This design was run with modified .lib files in place of the original ASAP7 PDK's. Gate delays, capacitances and power were changed (see the excerpt below), so these are not the results of the original ASAP7. The PDK's .lef, .gds and wire RC files are unchanged.

## src/rtl/l2_rr_request_arbiter_pkg.sv

```systemverilog
// Shared types and constants for the L2 round-robin request arbiter.
package l2_rr_request_arbiter_pkg;

  localparam int L2_NUM_PORTS = 2;
  localparam int L2_ID_W      = $clog2(L2_NUM_PORTS);
  localparam int L2_ADDR_W    = 30;
  localparam int L2_BURST_W   = 5;

  typedef enum logic {
    ARB  = 1'b0,
    HOLD = 1'b1
  } l2_arb_state_e;

  // Sized for the widest configuration; narrower ports are zero-extended.
  typedef struct packed {
    logic [L2_ADDR_W-1:0]  addr;
    logic                  rnw;
    logic [3:0]            be;
    logic                  is_amo;
    logic [L2_BURST_W-1:0] amo_type_or_burst_size;
  } l2_port_req_t;

  function automatic int unsigned l2_next_ptr(input int unsigned cur, input int unsigned n);
    return (cur >= n - 1) ? 0 : cur + 1;
  endfunction

endpackage

```

## src/rtl/l2_rr_request_arbiter_rr_priority_picker.sv

```systemverilog
// Combinational round-robin picker: first set request at or after ptr, modulo N.
module rr_priority_picker #(
  parameter int N     = 2,
  parameter int IDX_W = 1
) (
  input  logic [N-1:0]     req,
  input  logic [IDX_W-1:0] ptr,
  output logic [N-1:0]     gnt,
  output logic [IDX_W-1:0] idx,
  output logic             any
);

  always_comb begin
    gnt = '0;
    idx = '0;
    any = 1'b0;
    for (int k = 0; k < N; k++) begin
      for (int j = 0; j < N; j++) begin
        if (!any && req[j] && (j == ((int'(ptr) + k) % N))) begin
          gnt[j] = 1'b1;
          idx    = IDX_W'(j);
          any    = 1'b1;
        end
      end
    end
  end

endmodule

```

## src/rtl/l2_rr_request_arbiter.sv

```systemverilog
// Round-robin arbiter merging per-core L2 requests into one downstream stream,
// with write-data ownership tracking and read-return routing by ID.
module l2_rr_request_arbiter
  import l2_rr_request_arbiter_pkg::*;
#(
  parameter int NUM_PORTS = L2_NUM_PORTS,
  parameter int ADDR_W    = L2_ADDR_W,
  parameter int BURST_W   = L2_BURST_W,
  parameter int ID_W      = $clog2(NUM_PORTS)
) (
  input  logic                              clk,
  input  logic                              rst,
  input  logic [NUM_PORTS-1:0]              p_request_valid,
  input  logic [NUM_PORTS-1:0][ADDR_W-1:0]  p_addr,
  input  logic [NUM_PORTS-1:0]              p_rnw,
  input  logic [NUM_PORTS-1:0]              p_is_amo,
  input  logic [NUM_PORTS-1:0][3:0]         p_be,
  input  logic [NUM_PORTS-1:0][BURST_W-1:0] p_amo_type_or_burst_size,
  output logic [NUM_PORTS-1:0]              p_request_pop,
  input  logic [NUM_PORTS-1:0][31:0]        p_wr_data,
  input  logic [NUM_PORTS-1:0]              p_wr_data_valid,
  output logic [NUM_PORTS-1:0]              p_wr_data_read,
  output logic [31:0]                       p_rd_data,
  output logic [NUM_PORTS-1:0]              p_rd_data_valid,
  output logic                              request_valid,
  output logic [ADDR_W-1:0]                 addr,
  output logic                              rnw,
  output logic [3:0]                        be,
  output logic                              is_amo,
  output logic [BURST_W-1:0]                amo_type_or_burst_size,
  output logic [ID_W-1:0]                   id,
  input  logic                              request_pop,
  output logic [31:0]                       wr_data,
  output logic                              wr_data_valid,
  input  logic                              wr_data_read,
  input  logic [31:0]                       rd_data,
  input  logic [ID_W-1:0]                   rd_id,
  input  logic                              rd_data_valid
);

  l2_arb_state_e        state_q, state_d;
  logic [ID_W-1:0]      rr_ptr_q, rr_ptr_d;
  logic [ID_W-1:0]      owner_q, owner_d;
  logic [ID_W-1:0]      wr_owner_q, wr_owner_d;
  logic                 wr_busy_q, wr_busy_d;
  logic [5:0]           beats_left_q, beats_left_d;
  l2_port_req_t         req_q, pick_req;
  logic [NUM_PORTS-1:0] elig, pick_gnt;
  logic [ID_W-1:0]      pick_idx;
  logic                 pick_any;
  logic                 capture;
  logic                 pop_hold;

  // Writes and AMOs need the single write-data channel, so they wait for it.
  always_comb begin
    for (int i = 0; i < NUM_PORTS; i++) begin
      elig[i] = p_request_valid[i] & ((p_rnw[i] & ~p_is_amo[i]) | ~wr_busy_q);
    end
  end

  rr_priority_picker #(
    .N     (NUM_PORTS),
    .IDX_W (ID_W)
  ) u_picker (
    .req (elig),
    .ptr (rr_ptr_q),
    .gnt (pick_gnt),
    .idx (pick_idx),
    .any (pick_any)
  );

  always_comb begin
    pick_req = '0;
    for (int i = 0; i < NUM_PORTS; i++) begin
      if (pick_gnt[i]) begin
        pick_req.addr                   = L2_ADDR_W'(p_addr[i]);
        pick_req.rnw                    = p_rnw[i];
        pick_req.be                     = p_be[i];
        pick_req.is_amo                 = p_is_amo[i];
        pick_req.amo_type_or_burst_size = L2_BURST_W'(p_amo_type_or_burst_size[i]);
      end
    end
  end

  assign capture  = (state_q == ARB) && pick_any;
  assign pop_hold = (state_q == HOLD) && request_pop;

  // State register
  always_ff @(posedge clk) begin
    if (rst) begin
      state_q      <= ARB;
      rr_ptr_q     <= '0;
      owner_q      <= '0;
      wr_owner_q   <= '0;
      wr_busy_q    <= 1'b0;
      beats_left_q <= '0;
    end else begin
      state_q      <= state_d;
      rr_ptr_q     <= rr_ptr_d;
      owner_q      <= owner_d;
      wr_owner_q   <= wr_owner_d;
      wr_busy_q    <= wr_busy_d;
      beats_left_q <= beats_left_d;
    end
  end

  always_ff @(posedge clk) begin
    if (capture) req_q <= pick_req;
  end

  // Next-state logic
  always_comb begin
    state_d = state_q;
    unique case (state_q)
      ARB:  if (pick_any) state_d = HOLD;
      HOLD: if (request_pop) state_d = ARB;
      default: state_d = ARB;
    endcase
  end

  always_comb begin
    owner_d  = owner_q;
    rr_ptr_d = rr_ptr_q;
    if (capture)  owner_d  = pick_idx;
    if (pop_hold) rr_ptr_d = ID_W'(l2_next_ptr(int'(owner_q), NUM_PORTS));
  end

  // Capture only happens with wr_busy_q clear for writes, so it never races a decrement.
  always_comb begin
    wr_owner_d   = wr_owner_q;
    wr_busy_d    = wr_busy_q;
    beats_left_d = beats_left_q;
    if (capture && (!pick_req.rnw || pick_req.is_amo)) begin
      wr_owner_d   = pick_idx;
      wr_busy_d    = 1'b1;
      beats_left_d = pick_req.is_amo ? 6'd1 : (6'(pick_req.amo_type_or_burst_size) + 6'd1);
    end else if (wr_busy_q && wr_data_read) begin
      beats_left_d = beats_left_q - 6'd1;
      if (beats_left_q == 6'd1) wr_busy_d = 1'b0;
    end
  end

  // Output logic
  always_comb begin
    request_valid          = (state_q == HOLD);
    addr                   = ADDR_W'(req_q.addr);
    rnw                    = req_q.rnw;
    be                     = req_q.be;
    is_amo                 = req_q.is_amo;
    amo_type_or_burst_size = BURST_W'(req_q.amo_type_or_burst_size);
    id                     = owner_q;
    p_request_pop          = '0;
    wr_data                = '0;
    wr_data_valid          = 1'b0;
    p_wr_data_read         = '0;
    p_rd_data              = rd_data;
    p_rd_data_valid        = '0;
    for (int i = 0; i < NUM_PORTS; i++) begin
      if (pop_hold && (owner_q == ID_W'(i))) p_request_pop[i] = 1'b1;
      if (wr_busy_q && (wr_owner_q == ID_W'(i))) begin
        wr_data           = p_wr_data[i];
        wr_data_valid     = p_wr_data_valid[i];
        p_wr_data_read[i] = wr_data_read;
      end
      if (rd_data_valid && (int'(rd_id) == i)) p_rd_data_valid[i] = 1'b1;
    end
  end

endmodule

```

## config.mk

```make
export PLATFORM = asap7
export DESIGN_NAME = l2_rr_request_arbiter
export DESIGN_NICKNAME = d
export VERILOG_FILES = /design/src/rtl/l2_rr_request_arbiter_pkg.sv /design/src/rtl/l2_rr_request_arbiter_rr_priority_picker.sv /design/src/rtl/l2_rr_request_arbiter.sv
export SDC_FILE = /design/constraint.sdc
export NUM_CORES = 1
export LEC_CHECK = 0
export BUFFER_PORTS_ARGS = -buffer_cell BUFx2_ASAP7_75t_R
export CORE_MARGIN = 2.5
export CORE_UTILIZATION = 42
export CORNER = WC
export DETAILED_ROUTE_END_ITERATION = 12
export HOLD_SLACK_MARGIN = 10.0
export PLACE_DENSITY = 0.9
export SLEW_MARGIN = 20
export SYNTH_ARGS = -nofsm -noshare
export SYNTH_HDL_FRONTEND = slang
export SYNTH_SLANG_ARGS = --single-unit
export WC_NLDM_LIB_FILES = /design/modified/asap7sc7p5t_AO_RVT_SS_nldm_211120.lib /design/modified/asap7sc7p5t_INVBUF_RVT_SS_nldm_220122.lib /design/modified/asap7sc7p5t_OA_RVT_SS_nldm_211120.lib /design/modified/asap7sc7p5t_SIMPLE_RVT_SS_nldm_211120.lib /design/modified/asap7sc7p5t_SEQ_RVT_SS_nldm_220123.lib
```

## constraint.sdc

```tcl
# times in ps, capacitances in fF
create_clock -name clk -period 618 [get_ports clk]
set_input_delay 92.7 -clock clk [delete_from_list [all_inputs] [get_ports clk]]
set_output_delay 92.7 -clock clk [all_outputs]
set_load 0.5 [all_outputs]
```

## asap7_excerpts/config.mk

```make
# Some lines of asap7/config.mk
# The design's config.mk overrides what is set with ?=.
export DONT_USE_CELLS          = *x1p*_ASAP7* *xp*_ASAP7*
export DONT_USE_CELLS          += SDF* ICG*
export IO_PLACER_H             ?= M4
export IO_PLACER_V             ?= M5
export MIN_ROUTING_LAYER       ?= M2
export MIN_CLK_ROUTING_LAYER   ?= M4
export MAX_ROUTING_LAYER       ?= M7
```

## asap7_excerpts/tech.lef

```lef
# Some lines of asap7/lef/asap7_tech_1x_201209.lef
LAYER M2
  TYPE ROUTING ;
  DIRECTION HORIZONTAL ;
  WIDTH 0.018 ;
  PITCH 0.045 0.036 ;
END M2
LAYER M3
  TYPE ROUTING ;
  DIRECTION VERTICAL ;
  PITCH 0.036 ;
  WIDTH 0.018 ;
END M3
LAYER M4
  TYPE ROUTING ;
  DIRECTION HORIZONTAL ;
  PITCH 0.048 ;
  WIDTH 0.024 ;
END M4
LAYER M5
  TYPE ROUTING ;
  DIRECTION VERTICAL ;
  PITCH 0.048 ;
  WIDTH 0.024 ;
END M5
LAYER M6
  TYPE ROUTING ;
  DIRECTION HORIZONTAL ;
  PITCH 0.064 ;
  WIDTH 0.032 ;
END M6
LAYER M7
  TYPE ROUTING ;
  DIRECTION VERTICAL ;
  PITCH 0.064 ;
  WIDTH 0.032 ;
  TYPE ROUTING ;
  DIRECTION VERTICAL ;
END M7
# Some lines of asap7/lef/asap7sc7p5t_28_R_1x_220121a.lef
SITE asap7sc7p5t
  CLASS CORE ;
  SIZE 0.054 BY 0.270 ;
END asap7sc7p5t
```

## asap7_excerpts/setRC.tcl

```tcl
# Some lines of asap7/setRC.tcl
# kohm/um and fF/um, for estimates until the routed wires are extracted.
set_layer_rc -layer M2 -resistance 4.62311E-02 -capacitance 1.84542E-01
set_layer_rc -layer M3 -resistance 3.63251E-02 -capacitance 1.53955E-01
set_layer_rc -layer M4 -resistance 2.03083E-02 -capacitance 1.89434E-01
set_layer_rc -layer M5 -resistance 1.93005E-02 -capacitance 1.71593E-01
set_layer_rc -layer M6 -resistance 1.18619E-02 -capacitance 1.76146E-01
set_layer_rc -layer M7 -resistance 1.25311E-02 -capacitance 1.47030E-01
set_wire_rc -signal -resistance 3.23151E-02 -capacitance 1.73323E-01
set_wire_rc -clock -resistance 5.13971E-02 -capacitance 1.44549E-01
```

## asap7_excerpts/modified/cells.lib

```liberty
/* modified .lib: these are not the original PDK's values */
/* Excerpt of the modified library that the flow read. Cells: for some kinds of gate, the type with
   the most instances after synthesis of run 1. Some cells of the worst setup path after layout of
   run 1 are included. Delay tables are given for some arcs of that path, cut to the rows and
   columns near its slews and loads. Where several tables fit an arc's edges, the slowest sets its
   delay; tables that set no delay on this path are left out. The other tables are samples, cut to
   their first index points. All files have the units and conditions of the first. Everything else
   is left out. */
/* /design/modified/asap7sc7p5t_AO_RVT_SS_nldm_211120.lib (modified) */
library (asap7sc7p5t_AO_RVT_SS_nldm_211120) {
  delay_model : table_lookup;
  capacitive_load_unit (1,ff);
  leakage_power_unit : "1pW";
  time_unit : "1ps";
  voltage_unit : "1V";
  nom_voltage : 0.63;
  lu_table_template (delay_template_7x7_x1) {
    variable_1 : input_net_transition;
    variable_2 : total_output_net_capacitance;
  }
  cell (AO21x1_ASAP7_75t_R) {
    area : 0.08748;
    leakage_power () {
      value : 1866.82;
    }
    pin (Y) {
      direction : output;
      function : "(A1 * A2) + (B)";
      max_capacitance : 46.08;
    }
    pin (A1) {
      direction : input;
      capacitance : 0.535086;
      rise_capacitance : 0.535086;
      fall_capacitance : 0.527342;
    }
    pin (A2) {
      direction : input;
      capacitance : 0.549382;
      rise_capacitance : 0.549135;
      fall_capacitance : 0.549382;
    }
    pin (B) {
      direction : input;
      capacitance : 0.550307;
      rise_capacitance : 0.546355;
      fall_capacitance : 0.550307;
    }
  }
  cell (AOI221x1_ASAP7_75t_R) {
    area : 0.20412;
    pin (Y) {
      direction : output;
      function : "(!A1 * !B1 * !C) + (!A1 * !B2 * !C) + (!A2 * !B1 * !C) + (!A2 * !B2 * !C)";
      max_capacitance : 46.08;
      timing () {
        related_pin : "A1";
        timing_sense : negative_unate;
        timing_type : combinational;
        when : "(A2 * B1 * !B2 * !C)";
        cell_rise (delay_template_7x7_x1) {
          index_1 ("20, 40, 80");
          index_2 ("0.72, 1.44, 2.88");
          values ( \
            "24.0167, 30.8721, 44.3726", \
            "27.4803, 34.6833, 48.153", \
            "31.6718, 39.9476, 54.9679" \
          );
        }
      }
    }
    pin (A1) {
      direction : input;
      capacitance : 0.853718;
      rise_capacitance : 0.841182;
      fall_capacitance : 0.853718;
    }
    pin (A2) {
      direction : input;
      capacitance : 0.806757;
      rise_capacitance : 0.802698;
      fall_capacitance : 0.806757;
    }
    pin (B1) {
      direction : input;
      capacitance : 0.855019;
      rise_capacitance : 0.84638;
      fall_capacitance : 0.855019;
    }
    pin (B2) {
      direction : input;
      capacitance : 0.813522;
      rise_capacitance : 0.810493;
      fall_capacitance : 0.813522;
    }
    pin (C) {
      direction : input;
      capacitance : 0.849286;
      rise_capacitance : 0.849286;
      fall_capacitance : 0.847524;
    }
  }
  cell (AOI22x1_ASAP7_75t_R) {
    area : 0.1458;
    pin (Y) {
      direction : output;
      function : "(!A1 * !B1) + (!A1 * !B2) + (!A2 * !B1) + (!A2 * !B2)";
      max_capacitance : 46.08;
      timing () {
        related_pin : "A2";
        timing_sense : negative_unate;
        timing_type : combinational;
        when : "(A1 * !B1 * B2)";
        cell_fall (delay_template_7x7_x1) {
          index_1 ("40, 80, 160, 320");
          index_2 ("0.72, 1.44, 2.88, 5.76");
          values ( \
            "20.5929, 25.0929, 32.3284, 44.9756", \
            "26.9928, 33.1394, 42.9853, 58.3544", \
            "35.8738, 43.7873, 57.1986, 78.1569", \
            "47.686, 58.4209, 76.3275, 104.549" \
          );
        }
      }
    }
    pin (A1) {
      direction : input;
      capacitance : 1.02716;
      rise_capacitance : 1.02716;
      fall_capacitance : 1.01355;
    }
    pin (A2) {
      direction : input;
      capacitance : 1.16697;
      rise_capacitance : 1.16697;
      fall_capacitance : 1.16651;
    }
    pin (B1) {
      direction : input;
      capacitance : 0.937173;
      rise_capacitance : 0.937173;
      fall_capacitance : 0.93418;
    }
    pin (B2) {
      direction : input;
      capacitance : 1.07988;
      rise_capacitance : 1.06989;
      fall_capacitance : 1.07988;
    }
  }
}
/* /design/modified/asap7sc7p5t_INVBUF_RVT_SS_nldm_220122.lib (modified) */
library (asap7sc7p5t_INVBUF_RVT_SS_nldm_211120) {
  lu_table_template (delay_template_7x7_x1) {
    variable_1 : input_net_transition;
    variable_2 : total_output_net_capacitance;
  }
  power_lut_template (power_template_7x7_x1) {
    variable_1 : input_transition_time;
    variable_2 : total_output_net_capacitance;
  }
  cell (BUFx2_ASAP7_75t_R) {
    area : 0.0729;
    leakage_power () {
      value : 1716.17;
    }
    pin (Y) {
      direction : output;
      function : "A";
      max_capacitance : 92.16;
      timing () {
        related_pin : "A";
        timing_sense : positive_unate;
        timing_type : combinational;
        cell_rise (delay_template_7x7_x1) {
          index_1 ("5, 10, 20");
          index_2 ("1.44, 2.88, 5.76");
          values ( \
            "31.9733, 38.9133, 51.5687", \
            "34.4585, 41.4295, 53.9547", \
            "39.1651, 46.0732, 58.7403" \
          );
        }
      }
      internal_power () {
        related_pin : "A";
        rise_power (power_template_7x7_x1) {
          index_1 ("5, 10");
          index_2 ("1.44, 2.88, 5.76");
          values ( \
            "0.139673, 0.146034, 0.151013", \
            "0.137742, 0.14389, 0.148922" \
          );
        }
      }
    }
    pin (A) {
      direction : input;
      capacitance : 0.35455;
      rise_capacitance : 0.35455;
      fall_capacitance : 0.354463;
    }
  }
  cell (INVx1_ASAP7_75t_R) {
    area : 0.04374;
    leakage_power () {
      value : 763.731;
    }
    pin (Y) {
      direction : output;
      function : "!A";
      max_capacitance : 46.08;
    }
    pin (A) {
      direction : input;
      capacitance : 0.410924;
      rise_capacitance : 0.410924;
      fall_capacitance : 0.41046;
    }
  }
  cell (INVx3_ASAP7_75t_R) {
    area : 0.0729;
    pin (Y) {
      direction : output;
      function : "!A";
      max_capacitance : 92.16;
      timing () {
        related_pin : "A";
        timing_sense : negative_unate;
        timing_type : combinational;
        cell_rise (delay_template_7x7_x1) {
          index_1 ("40, 80");
          index_2 ("1.44, 2.88, 5.76");
          values ( \
            "15.8404, 20.9186, 28.5638", \
            "20.6554, 27.7066, 38.5048" \
          );
        }
      }
    }
    pin (A) {
      direction : input;
      capacitance : 1.16594;
      rise_capacitance : 1.16594;
      fall_capacitance : 1.16426;
    }
  }
}
/* /design/modified/asap7sc7p5t_OA_RVT_SS_nldm_211120.lib (modified) */
library (asap7sc7p5t_OA_RVT_SS_nldm_211120) {
  lu_table_template (delay_template_7x7_x1) {
    variable_1 : input_net_transition;
    variable_2 : total_output_net_capacitance;
  }
  cell (OA211x2_ASAP7_75t_R) {
    area : 0.11664;
    pin (Y) {
      direction : output;
      function : "(A1 * B * C) + (A2 * B * C)";
      max_capacitance : 92.16;
      timing () {
        related_pin : "A1";
        timing_sense : positive_unate;
        timing_type : combinational;
        cell_rise (delay_template_7x7_x1) {
          index_1 ("20, 40");
          index_2 ("2.88, 5.76, 11.52");
          values ( \
            "63.3233, 77.5135, 102.904", \
            "71.4951, 85.6773, 111.048" \
          );
        }
      }
    }
    pin (A1) {
      direction : input;
      capacitance : 0.334863;
      rise_capacitance : 0.33304;
      fall_capacitance : 0.334863;
    }
    pin (A2) {
      direction : input;
      capacitance : 0.356238;
      rise_capacitance : 0.356238;
      fall_capacitance : 0.355905;
    }
    pin (B) {
      direction : input;
      capacitance : 0.270057;
      rise_capacitance : 0.270057;
      fall_capacitance : 0.266352;
    }
    pin (C) {
      direction : input;
      capacitance : 0.277615;
      rise_capacitance : 0.277615;
      fall_capacitance : 0.272519;
    }
  }
  cell (OA21x2_ASAP7_75t_R) {
    area : 0.10206;
    leakage_power () {
      value : 3768.48;
    }
    pin (Y) {
      direction : output;
      function : "(A1 * B) + (A2 * B)";
      max_capacitance : 92.16;
    }
    pin (A1) {
      direction : input;
      capacitance : 0.379624;
      rise_capacitance : 0.376165;
      fall_capacitance : 0.379624;
    }
    pin (A2) {
      direction : input;
      capacitance : 0.401764;
      rise_capacitance : 0.401764;
      fall_capacitance : 0.401187;
    }
    pin (B) {
      direction : input;
      capacitance : 0.39339;
      rise_capacitance : 0.39339;
      fall_capacitance : 0.388905;
    }
  }
}
/* /design/modified/asap7sc7p5t_SIMPLE_RVT_SS_nldm_211120.lib (modified) */
library (asap7sc7p5t_SIMPLE_RVT_SS_nldm_211120) {
  lu_table_template (delay_template_7x7_x1) {
    variable_1 : input_net_transition;
    variable_2 : total_output_net_capacitance;
  }
  power_lut_template (power_template_7x7_x1) {
    variable_1 : input_transition_time;
    variable_2 : total_output_net_capacitance;
  }
  cell (AND2x2_ASAP7_75t_R) {
    area : 0.08748;
    leakage_power () {
      value : 4132.98;
    }
    pin (Y) {
      direction : output;
      function : "(A * B)";
      max_capacitance : 92.16;
      timing () {
        related_pin : "A";
        timing_sense : positive_unate;
        timing_type : combinational;
        cell_rise (delay_template_7x7_x1) {
          index_1 ("5, 10");
          index_2 ("1.44, 2.88");
          values ( \
            "21.532, 25.8494", \
            "22.6171, 26.9323" \
          );
        }
      }
      internal_power () {
        related_pin : "B";
        rise_power (power_template_7x7_x1) {
          index_1 ("5, 10");
          index_2 ("1.44, 2.88");
          values ( \
            "0.111078, 0.115918", \
            "0.10972, 0.114239" \
          );
        }
      }
    }
    pin (A) {
      direction : input;
      capacitance : 0.411696;
      rise_capacitance : 0.411696;
      fall_capacitance : 0.402182;
    }
    pin (B) {
      direction : input;
      capacitance : 0.451157;
      rise_capacitance : 0.450697;
      fall_capacitance : 0.451157;
    }
  }
  cell (NAND2x1_ASAP7_75t_R) {
    area : 0.08748;
    leakage_power () {
      value : 1846.02;
    }
    pin (Y) {
      direction : output;
      function : "(!A) + (!B)";
      max_capacitance : 46.08;
      timing () {
        related_pin : "A";
        timing_sense : negative_unate;
        timing_type : combinational;
        cell_rise (delay_template_7x7_x1) {
          index_1 ("5, 10, 20");
          index_2 ("0.72, 1.44, 2.88");
          values ( \
            "18.2664, 24.0584, 35.3984", \
            "20.2728, 26.1146, 37.5017", \
            "24.5899, 30.3962, 41.7836" \
          );
        }
      }
    }
    pin (A) {
      direction : input;
      capacitance : 0.91565;
      rise_capacitance : 0.91565;
      fall_capacitance : 0.883496;
    }
    pin (B) {
      direction : input;
      capacitance : 0.9152;
      rise_capacitance : 0.915108;
      fall_capacitance : 0.9152;
    }
  }
  cell (NOR2x1_ASAP7_75t_R) {
    area : 0.08748;
    leakage_power () {
      value : 1677.14;
    }
    pin (Y) {
      direction : output;
      function : "(!A * !B)";
      max_capacitance : 46.08;
      timing () {
        related_pin : "A";
        timing_sense : negative_unate;
        timing_type : combinational;
        cell_rise (delay_template_7x7_x1) {
          index_1 ("5, 10, 20");
          index_2 ("0.72, 1.44, 2.88");
          values ( \
            "13.6658, 18.2229, 27.2376", \
            "15.2653, 19.8562, 28.9079", \
            "18.0342, 22.6594, 31.7662" \
          );
        }
      }
    }
    pin (A) {
      direction : input;
      capacitance : 0.930803;
      rise_capacitance : 0.903961;
      fall_capacitance : 0.930803;
    }
    pin (B) {
      direction : input;
      capacitance : 0.946097;
      rise_capacitance : 0.946097;
      fall_capacitance : 0.944392;
    }
  }
  cell (OR4x1_ASAP7_75t_R) {
    area : 0.10206;
    leakage_power () {
      value : 1817.99;
    }
    pin (Y) {
      direction : output;
      function : "(A) + (B) + (C) + (D)";
      max_capacitance : 46.08;
      timing () {
        related_pin : "C";
        timing_sense : positive_unate;
        timing_type : combinational;
        cell_fall (delay_template_7x7_x1) {
          index_1 ("40, 80");
          index_2 ("2.88, 5.76, 11.52");
          values ( \
            "100.57, 121.953, 159.812", \
            "108.977, 130.52, 168.457" \
          );
        }
      }
    }
    pin (A) {
      direction : input;
      capacitance : 0.576148;
      rise_capacitance : 0.576148;
      fall_capacitance : 0.573217;
    }
    pin (B) {
      direction : input;
      capacitance : 0.530275;
      rise_capacitance : 0.52362;
      fall_capacitance : 0.530275;
    }
    pin (C) {
      direction : input;
      capacitance : 0.526087;
      rise_capacitance : 0.517865;
      fall_capacitance : 0.526087;
    }
    pin (D) {
      direction : input;
      capacitance : 0.545944;
      rise_capacitance : 0.535903;
      fall_capacitance : 0.545944;
    }
  }
  cell (XNOR2x2_ASAP7_75t_R) {
    area : 0.16038;
    leakage_power () {
      value : 3148.76;
    }
    pin (Y) {
      direction : output;
      function : "(A * B) + (!A * !B)";
      max_capacitance : 92.16;
      timing () {
        related_pin : "A";
        timing_sense : positive_unate;
        timing_type : combinational;
        when : "B";
        cell_rise (delay_template_7x7_x1) {
          index_1 ("5, 10, 20");
          index_2 ("1.44, 2.88");
          values ( \
            "34.4817, 40.8453", \
            "35.9127, 42.2786", \
            "38.7331, 45.0873" \
          );
        }
      }
    }
    pin (A) {
      direction : input;
      capacitance : 0.875125;
      rise_capacitance : 0.874336;
      fall_capacitance : 0.875125;
    }
    pin (B) {
      direction : input;
      capacitance : 0.833027;
      rise_capacitance : 0.833027;
      fall_capacitance : 0.750439;
    }
  }
}
/* /design/modified/asap7sc7p5t_SEQ_RVT_SS_nldm_220123.lib (modified) */
library (asap7sc7p5t_SEQ_RVT_SS_nldm_220123) {
  lu_table_template (delay_template_7x7) {
    variable_1 : input_net_transition;
    variable_2 : total_output_net_capacitance;
  }
  power_lut_template (passive_power_template_7x1) {
    variable_1 : input_transition_time;
  }
  cell (DFFHQNx1_ASAP7_75t_R) {
    area : 0.2916;
    leakage_power () {
      value : 5005.7;
    }
    pin (QN) {
      direction : output;
      function : "IQN";
      max_capacitance : 46.08;
      timing () {
        related_pin : "CLK";
        timing_sense : non_unate;
        timing_type : rising_edge;
        cell_fall (delay_template_7x7) {
          index_1 ("40, 80");
          index_2 ("2.88, 5.76");
          values ( \
            "76.9432, 91.2353", \
            "84.912, 99.2025" \
          );
        }
      }
    }
    pin (CLK) {
      direction : input;
      capacitance : 0.30818;
      rise_capacitance : 0.308131;
      fall_capacitance : 0.30818;
      internal_power () {
        when : "(!D * !QN)";
        fall_power (passive_power_template_7x1) {
          index_1 ("5, 10");
          values ( \
            "0.374581, 0.372835" \
          );
        }
      }
    }
    pin (D) {
      direction : input;
      capacitance : 0.362061;
      rise_capacitance : 0.362061;
      fall_capacitance : 0.357873;
    }
    ff (IQN,IQNN) {
      clocked_on : "CLK";
      next_state : "!D";
    }
  }
}
```

(results with the modified .lib)
==> Use of the excerpt's cells after synthesis of run 1 <==
{ "synth_cells_by_type": {"columns": ["cell_type", "n", "area_um2"], "rows": [
  ["AND2x2", 79, 6.911],
  ["BUFx2", 70, 5.103],
  ["INVx1", 56, 2.449],
  ["DFFHQNx1", 52, 15.163],
  ["AO21x1", 49, 4.287],
  ["OA21x2", 10, 1.021],
  ["AOI22x1", 5, 0.729],
  ["NAND2x1", 5, 0.437],
  ["XNOR2x2", 4, 0.642],
  ["NOR2x1", 4, 0.350],
  ["AOI221x1", 3, 0.612],
  ["OA211x2", 2, 0.233],
  ["OR4x1", 2, 0.204],
  ["INVx3", 1, 0.073],
  ["types not in the excerpt (16)", 68, 10.206],
  ["total", 410, 48.420]
]} }

==> Worst setup path after layout of run 1, arc by arc <==
Loads are pin plus wire capacitance. Wire resistance can move a delay away from a plain table lookup.
{ "layout_launch": {"path_kind": "register -> register", "launch_clk_at_ps": 108.5} }
{ "layout_path_arcs": {"columns": ["cell_type", "arc", "edge_in_out", "wire_delay_in_ps", "input_transition_ps", "fanout", "load_fF", "cell_delay_ps"], "rows": [
  ["DFFHQNx1", "CLK -> QN", "rise -> fall", 0.0, 52.7, 3, 3.12, 80.6],
  ["INVx3", "A -> Y", "fall -> rise", 0.2, 43.4, 2, 1.70, 17.1],
  ["OA21x2", "B -> Y", "rise -> rise", 0.2, 19.8, 3, 2.02, 48.7],
  ["OA211x2", "A1 -> Y", "rise -> rise", 0.1, 30.3, 14, 11.06, 103.8],
  ["AOI22x1", "A2 -> Y", "rise -> fall", 2.2, 119.6, 4, 2.85, 49.7],
  ["OR4x1", "C -> Y", "fall -> fall", 0.1, 57.8, 3, 3.48, 108.7],
  ["OR4x1", "D -> Y", "fall -> fall", 0.2, 66.2, 1, 1.01, 88.4],
  ["AOI221x1", "A1 -> Y", "fall -> rise", 0.1, 33.2, 1, 0.44, 23.5]
]} }
{ "layout_capture": {"arrival_time_ps": 632.2, "required_ps": 714.1, "slack_ps": 81.9} }

(results with the modified .lib)
==> flow_summary.ini, run 1 <==
[setup_path]
critPathMaxStageDelay_ps = 109
critPathMaxFanout = 14
critPathRequiredTime_ps = 714
r2r-end = beats_left_q[5]
r2r_slack_ps = 82
cp-end-kind = flop
path_cells = INVx3, OA21x2, OA211x2, AOI22x1, OR4x1, OR4x1, AOI221x1
r2r-start = wr_busy_q
path_class = flop to flop
cpMaxStageDelayCell = OR4x1
rr_worst_depth = 7
cp-endpoint = beats_left_q[5]
arrival_ps = 632
crit_start = wr_busy_q
crit_top_cell = OR4x1
critPathLaunchType = flop

[route]
wl_m4_um = 388
wl_m3_um = 615
drt_wl_total_mm = 1.75
vias = 4547
wire_per_inst_um = 2.62
drt_iter0_drc = 158
drtPass1Iterations = 4
route.detailed.drc = 0
drtAntennaViolNets = 0
via_per_inst = 6.82
m2_length_um = 492

[clock_network]
path_clk_slew_ps = 53
cts-resized-gates = 0
cts_tree = built
cts_setup_buffers = 0
cts_made_buffers = 5
clk_path_buf_depth = 2
root_buffer = BUFx4
worstSkewPairLatency_ps = 109
cts_hold_buf = 0
htree_levels = 2
cts_sinks = 52

[yosys]
synth_cells = 410
synth.largest_area_cell = DFFHQNx1
ys_seq_area_share_pct = 31.3
ys_ff_latch = 52
yosysWarnings = 1
avgSynthCellArea_um2 = 0.118
synth.top_cell.area_share_pct = 31.3
synth_area_leaders = DFFHQNx1 (31%), AND2x2 (14%), AO222x2 (12%), BUFx2 (11%), AO21x1 (8.9%)
yosysUniqueCellTypes = 30
synth_nets = 598
synthesis.area_um2 = 48.4

[finish]
nFillCells = 528
finalNonFillerCells = 667
multi_input_area_um2 = 25.3
finalNetCount = 776
drive_above_1_share_pct = 65.4
fin_util_pct = 57.3
fin_area_um2 = 64.5
syn2layout_area_growth_pct = 33.2
n_antenna_cell = 0
regArea_um2 = 15.2

[timing]
finClkSkew_ps = 8.21
rsz0062_at_grt = no
setup_violations = 0
timing.slew.headroom_pct = 51.9
fin_hold_ws_ps = 21.2
period_needed_ps = 536
worst_pin_slew_ps = 154
fin_crit_sh_pct = 86.7
finalMaxSlewViolations = 0
fmax_ghz = 1.87
fin_setup_tns_ps = 0
hold_violations = 0

[power]
irDropWorstVdd_mv = 2.04
power_per_cell_area_nw_per_um2 = 3930
power_leakage_nw = 982

[die]
die_area_um2 = 248
initial_core_util_pct = 43.0
core_um2 = 113
die_y_um = 15.7
ioPinCount = 302
fp.dieW_um = 15.7
rows = 39

[place]
place.gp.congestion = 0.538
io_buffers = 237
dp.cells = 659
dpl_cell_area_um2 = 63.5
dp_hpwl_mm = 1.53

[global_routing]
grt_pass1_vias = 4340
grt_pass1_wl_mm = 2.45
grt_use_total_pct = 7.88
grt_max_degree = 37
overflow = 0

[worst_hold_path]
hp-start = rst
hold_path_class = primary input to flop
hold_depth = 2

[flow_run]
drv_cap = 0

[run_status]
status = finished clean
-- cell usage in the layout (no fill, tap or decap), types with 6 or more instances in the layout --
cell	Yosys	layout
AND2x2	79	79
AND3x1	8	8
AO21x1	49	49
AO222x2	34	34
AO22x1	6	6
BUFx2	70	237
BUFx6f	2	6
DFFHQNx1	52	52
INVx1	56	56
OA21x2	10	10
-- per-stage QoR --
step           setup WS, ps  power [W]
2_1_floorplan          82.7   0.000180
3_3_place_gp           42.1   0.000221
3_5_place_dp           35.8   0.000223
4_1_cts                82.6   0.000256
5_1_grt                61.9   0.000265
6_report               81.9   0.000254
-- critical path, delay by kind of cell (launching register included) --
family,cells,cell delay (ps)
AO/OA/AOI/OAI,4,226
buffers and inverters,1,17
flip-flops,1,81
AND/OR/NAND/NOR,2,197
-- registers in the layout, summed over array words and instances, names as in the netlist, 4 cells and up --
name,count
addr,30
beats_left_q,6
amo_type_or_burst_size,5
be,4
-- cells in the mapped netlist --
cell type,n
AND2x2,79
BUFx2,70
INVx1,56
DFFHQNx1,52
AO21x1,49
AO222x2,34
OA21x2,10
AND3x1,8
AO22x1,6
AOI22x1,5
NAND2x1,5
NOR2x1,4
XNOR2x2,4
AOI21x1,3
AOI221x1,3
AND4x1,2
AO32x1,2
AOI211x1,2
BUFx6f,2
OA211x2,2
OR3x1,2
OR4x1,2
AO211x2,1
AO31x2,1
INVx3,1
NAND3x1,1
OAI21x1,1
OR2x2,1
XNOR2x1,1
XOR2x2,1
-- where the power goes --
part / internal [W] / total, W / leakage (nW) / switching [W]
clock: 0.0000137 / 0.0000346 / 13.5 / 0.0000209
sequential: 0.0000911 / 0.0000982 / 247 / 0.00000684
combinational: 0.0000684 / 0.000121 / 722 / 0.0000517
total: 0.000173 / 0.000254 / 982 / 0.0000794
-- cell families (layout without fill, tap and decap cells) --
logic type,Yosys count,in the layout,synth area share [%]
AO/OA/AOI/OAI,119,119,31.3
XOR/XNOR,6,6,2.02
buffers and inverters,129,308,16.4
flip-flops,52,52,31.3
AND/OR/NAND/NOR,104,104,19.1
-- worst min-delay path by stage --
stage,slack (ps),endpoint
2_1_floorplan,58,rnw
3_3_place_gp,60,rnw
3_5_place_dp,60,rnw
4_1_cts,20,beats_left_q[1]
5_1_grt,21,beats_left_q[1]
6_report,21,beats_left_q[1]
-- per-layer routing --
layer / part of all wire, % / global-route usage, % / up-vias
M1: - / - / 1722
M2: 28 / 13.5 / 2189
M3: 35 / 12.6 / 450
M4: 22 / 7.56 / 174
M5: 14 / 6.04 / 12
M6: 0.17 / 0.122 / 0
M7: 0 / 0 / -
-- final cells by class --
type / instances / area share, %
Sequential cell: 52 / 23.5
Clock inverter: 3 / 0.836
Clock buffer: 5 / 0.791
Tap cell: 78 / 3.53
Timing Repair Buffer: 243 / 28.1
Inverter: 57 / 3.91
Multi-Input combinational cell: 229 / 39.3
Power figures use the tool's default switching activity.
==> inputs of run 2 (changes only) <==
PLACE_DENSITY = 0.83   (was 0.9)
(results with the modified .lib)
==> run 2 against run 1 <==
Fmax decreased by 1.0%. Global-route usage decreased by 0.070 points. Register-to-register slack got worse by 6 ps. Flip-flop and latch count is the same. Cell count shrank 0.15%. Wire length is 1.9% lower. Clock skew fell by 1.9 ps. Via count down 0.20%. Die area stayed put. Total power is 1.2% lower. Critical path depth unchanged. Critical endpoint unchanged. Highest routed layer unchanged.
==> flow_summary.ini, run 2 (synthesis results as in run 1) <==
[die]
die_area_um2 = 248
ioPinCount = 302
initial_core_util_pct = 43.0
die_y_um = 15.7
core_um2 = 113
fp.dieW_um = 15.7
rows = 39

[power]
power_per_cell_area_nw_per_um2 = 3910
power_leakage_nw = 978
irDropWorstVdd_mv = 1.84

[place]
dp_hpwl_mm = 1.49
dpl_cell_area_um2 = 63.3
place.gp.congestion = 0.551
io_buffers = 237
dp.cells = 658

[finish]
fin_area_um2 = 64.1
mostFrequentLayoutCells = BUFx2 (237), AND2x2 (79), INVx1 (56)
syn2layout_area_growth_pct = 32.4
drive_above_1_share_pct = 65.3
finalNetCount = 775
fin_util_pct = 56.9
n_antenna_cell = 0
finalNonFillerCells = 666
largest_reg_flops = 30
final_common_cell = BUFx2

[timing]
fmax_ghz = 1.85
fin_hold_ws_ps = 29.9
hold_violations = 0
fin_crit_sh_pct = 87.6
fin_setup_tns_ps = 0
period_needed_ps = 542
worst_pin_slew_ps = 147
finClkSkew_ps = 6.31
rsz0062_at_grt = no
setup_violations = 0
timing.slew.headroom_pct = 53.9
finalMaxSlewViolations = 0

[worst_hold_path]
hp-start = rst
hold_depth = 2
hold_path_class = primary input to flop

[route]
drtAntennaViolNets = 0
wl_m4_um = 380
wl_m3_um = 635
m2_length_um = 478
drt_iter0_drc = 163
drtPass1Iterations = 4
drt_wl_total_mm = 1.71
via_per_inst = 6.81
vias = 4538
route.detailed.drc = 0
wire_per_inst_um = 2.57

[run_status]
status = finished clean

[setup_path]
arrival_ps = 628
path_class = flop to flop
cpMaxStageDelayCell = OR4x1
path_cells = INVx3, OA21x2, OA211x2, AOI22x1, OR4x1, OR4x1, AOI221x1
critPathLaunchType = flop
crit_top_cell = OR4x1
critPathMaxFanout = 14
crit_start = wr_busy_q
rr_worst_depth = 7
critPathRequiredTime_ps = 705
r2r-start = wr_busy_q
critPathMaxStageDelay_ps = 109
cp-end-kind = flop

[global_routing]
grt_use_total_pct = 7.81
grt_pass1_wl_mm = 2.43
overflow = 0
grt_max_degree = 37
grt_pass1_vias = 4262

[clock_network]
worstSkewPairLatency_ps = 105
cts_hold_buf = 0
cts_setup_buffers = 0
cts_tree = built
cts_made_buffers = 5
cts-resized-gates = 0
root_buffer = BUFx4
htree_levels = 2
cts_sinks = 52
path_clk_slew_ps = 47
clk_path_buf_depth = 2

[flow_run]
drv_cap = 0
-- run 2: cell types whose count changed in the layout (fill, tap and decap cells not counted) --
| cell | previous run | this run |
|---|---|---|
| BUFx6f | 6 | 5 |
| CKINVDCx6p67 | 1 | 0 |
| INVx2 | 0 | 1 |
| INVx4 | 1 | 0 |
| INVx6 | 0 | 1 |
-- run 2: report_power, final --
| group | total, W | leakage, nW | internal (W) | switching, W |
|---|---|---|---|---|
| combinational | 0.000120 | 719 | 0.0000679 | 0.0000513 |
| clock | 0.0000328 | 12.5 | 0.0000132 | 0.0000196 |
| sequential | 0.0000980 | 247 | 0.0000911 | 0.00000664 |
| total | 0.000251 | 978 | 0.000172 | 0.0000775 |
-- run 2: worst max-delay path, delay by kind of cell, from the launching register on --
family                 cells  cell delay [ps]
AO/OA/AOI/OAI              4              227
AND/OR/NAND/NOR            2              197
flip-flops                 1               80
buffers and inverters      1               16
-- run 2: path summary, 6_finish.rpt --
path | slack (ps) | to
worst max-delay path | 76 | beats_left_q[5]
worst max register to register | 76 | beats_left_q[5]
worst min-delay path | 30 | rr_ptr_q
worst min register to register | 60 | rnw
-- run 2: per-stage QoR --
step	setup WS (ps)	total power, W
floorplan	82.7	0.000180
global placement	44.2	0.000220
detailed placement	33.7	0.000222
CTS	77.7	0.000253
global route	62.3	0.000263
finish	76.4	0.000251
-- run 2: layer usage --
metal,GRT usage [%],share of wire (%)
M7,0,0
M5,5.18,13
M2,13.1,28
M4,7.89,22
M6,0.171,0.058
M3,13.0,37
-- run 2: final cells by class --
| cell class | instances | area [µm²] |
|---|---|---|
| Sequential cell | 52 | 15.2 |
| Fill cell | 588 | 48.5 |
| Inverter | 57 | 2.52 |
| Tap cell | 78 | 2.27 |
| Clock inverter | 3 | 0.277 |
| Timing Repair Buffer | 242 | 18.0 |
| Clock buffer | 5 | 0.510 |
| Multi-Input combinational cell | 229 | 25.3 |
==> inputs of run 3 (changes only) <==
PLACE_DENSITY = not set   (was 0.83)
PLACE_DENSITY_LB_ADDON = 0.05   (was not set)
(results with the modified .lib)
==> run 3 against run 2 <==
Sequential share of layout area fell by 0.15 points. Sequential power barely moved. Die area did not move. Fmax rose by 1.4%. Critical path type unchanged. Flip-flop and latch count did not move. Design area rose by 0.64%. Combinational power barely moved. Hold slack got worse by 2.2 ps.
==> flow_summary.ini, run 3 (synthesis results as in run 1) <==
[run_status]
status = finished clean

[timing]
hold_violations = 0
fin_hold_ws_ps = 27.7
finalMaxSlewViolations = 0
fin_setup_tns_ps = 0
rsz0062_at_grt = no
timing.slew.headroom_pct = 46.9
finClkSkew_ps = 7.82
period_needed_ps = 534
setup_violations = 0
worst_pin_slew_ps = 170
fmax_ghz = 1.87
setup_ws_ps = 84.0
fin_crit_sh_pct = 86.4

[place]
place.gp.congestion = 0.558
dpl_cell_area_um2 = 63.5
post-place-ws_ps = 27.5
dp_hpwl_mm = 1.46
io_buffers = 237

[route]
m2_length_um = 508
vias = 4453
wl_m3_um = 626
route.detailed.drc = 0
drt_iter0_drc = 144
drt_wl_total_mm = 1.72
wl_m4_um = 360
drtPass1Iterations = 4
via_per_inst = 6.68
top_layer = M6
wire_per_inst_um = 2.58
drtAntennaViolNets = 0

[die]
fp.dieW_um = 15.7
rows = 39
die_area_um2 = 248
ioPinCount = 302
die_y_um = 15.7
core_um2 = 113
initial_core_util_pct = 43.0

[global_routing]
overflow = 0
grt_pass1_wl_mm = 2.44
grt_use_total_pct = 7.81
grt_max_degree = 37
grt_pass1_vias = 4199

[clock_network]
cts-resized-gates = 0
worstSkewPairLatency_ps = 107
cts_tree = built
cts_sinks = 52
root_buffer = BUFx4
htree_levels = 2
clk_path_buf_depth = 2
cts_made_buffers = 5
path_clk_slew_ps = 51
cts_hold_buf = 0
cts_setup_buffers = 0

[setup_path]
critPathLaunchType = flop
path_buf_inv = 1
r2r-start = wr_busy_q
arrival_ps = 629
path_class = flop to flop
critPathMaxFanout = 14
cpMaxStageDelayCell = OR4x1
critPathRequiredTime_ps = 713
crit_start = wr_busy_q
cp-end-kind = flop
crit_top_cell = OR4x1
path_cells = INVx3, OA21x2, OA211x2, AOI22x1, OR4x1, OR4x1, AOI221x1
r2r_slack_ps = 84
critPathMaxStageDelay_ps = 109
path_delay_family = compound AO/OA/AOI/OAI gates

[finish]
mostFrequentLayoutCells = BUFx2 (237), AND2x2 (79), INVx1 (56)
fin_area_um2 = 64.5
finalNetCount = 776
n_antenna_cell = 0
nFillCells = 592
syn2layout_area_growth_pct = 33.2
largest_reg_flops = 30
final_common_cell = BUFx2
drive_above_1_share_pct = 65.4

[power]
power_leakage_nw = 982
irDropWorstVdd_mv = 2.10
power_per_cell_area_nw_per_um2 = 3920

[worst_hold_path]
hold_path_class = primary input to flop
hp-start = rst

[flow_run]
drv_cap = 0
run 3: cell types whose count changed in the layout (fill, tap and decap cells not counted), sizes merged:
| cell | before | now |
|---|---|---|
| BUF | 247 | 248 |
| INV | 60 | 59 |
| CKINVDC | 0 | 1 |
run 3: area by class of cell:
type | count | area [µm²] | share of cell area (%)
Clock buffer | 5 | 0.510 | 0.791
Clock inverter | 3 | 0.539 | 0.836
Inverter | 57 | 2.52 | 3.91
Multi-Input combinational cell | 229 | 25.3 | 39.3
Sequential cell | 52 | 15.2 | 23.5
Tap cell | 78 | 2.27 | 3.53
Timing Repair Buffer | 243 | 18.2 | 28.1
run 3: worst register-to-register path: cells and delay by family, from the launching register on:
kind,cells,stage delay (ps)
AOI/OAI and AO/OA,4,227
and+or+nand+nor,2,200
DFF,1,79
buffers and inverters,1,16
run 3: layer usage:
metal,global-route usage [%],up-vias
M2,13.2,2166
M3,12.7,366
M5,5.45,12
M6,0.122,0
M7,0,-
M1,-,1721
M4,7.82,188
run 3: power breakdown:
part	internal [W]	switching [W]	leakage, nW
sequential	0.0000911	0.00000656	247
clock	0.0000137	0.0000213	13.5
combinational	0.0000685	0.0000506	722
total	0.000173	0.0000784	982
run 3: final timing paths:
path	end	cells after the start
max	beats_left_q[5]	7
min	beats_left_q[1]	2
max reg2reg	beats_left_q[5]	7
min reg2reg	rnw	1
run 3: per-stage QoR:
| step | total power [W] | util, % | instances |
|---|---|---|---|
| after floorplan | 0.000180 | - | 410 |
| after global placement | 0.000222 | 56.4 | 659 |
| after detailed placement | 0.000222 | 56.4 | 659 |
| after CTS | 0.000256 | 57.3 | 667 |
| after global routing | 0.000265 | 57.3 | 667 |
| final | 0.000253 | 57.3 | 667 |
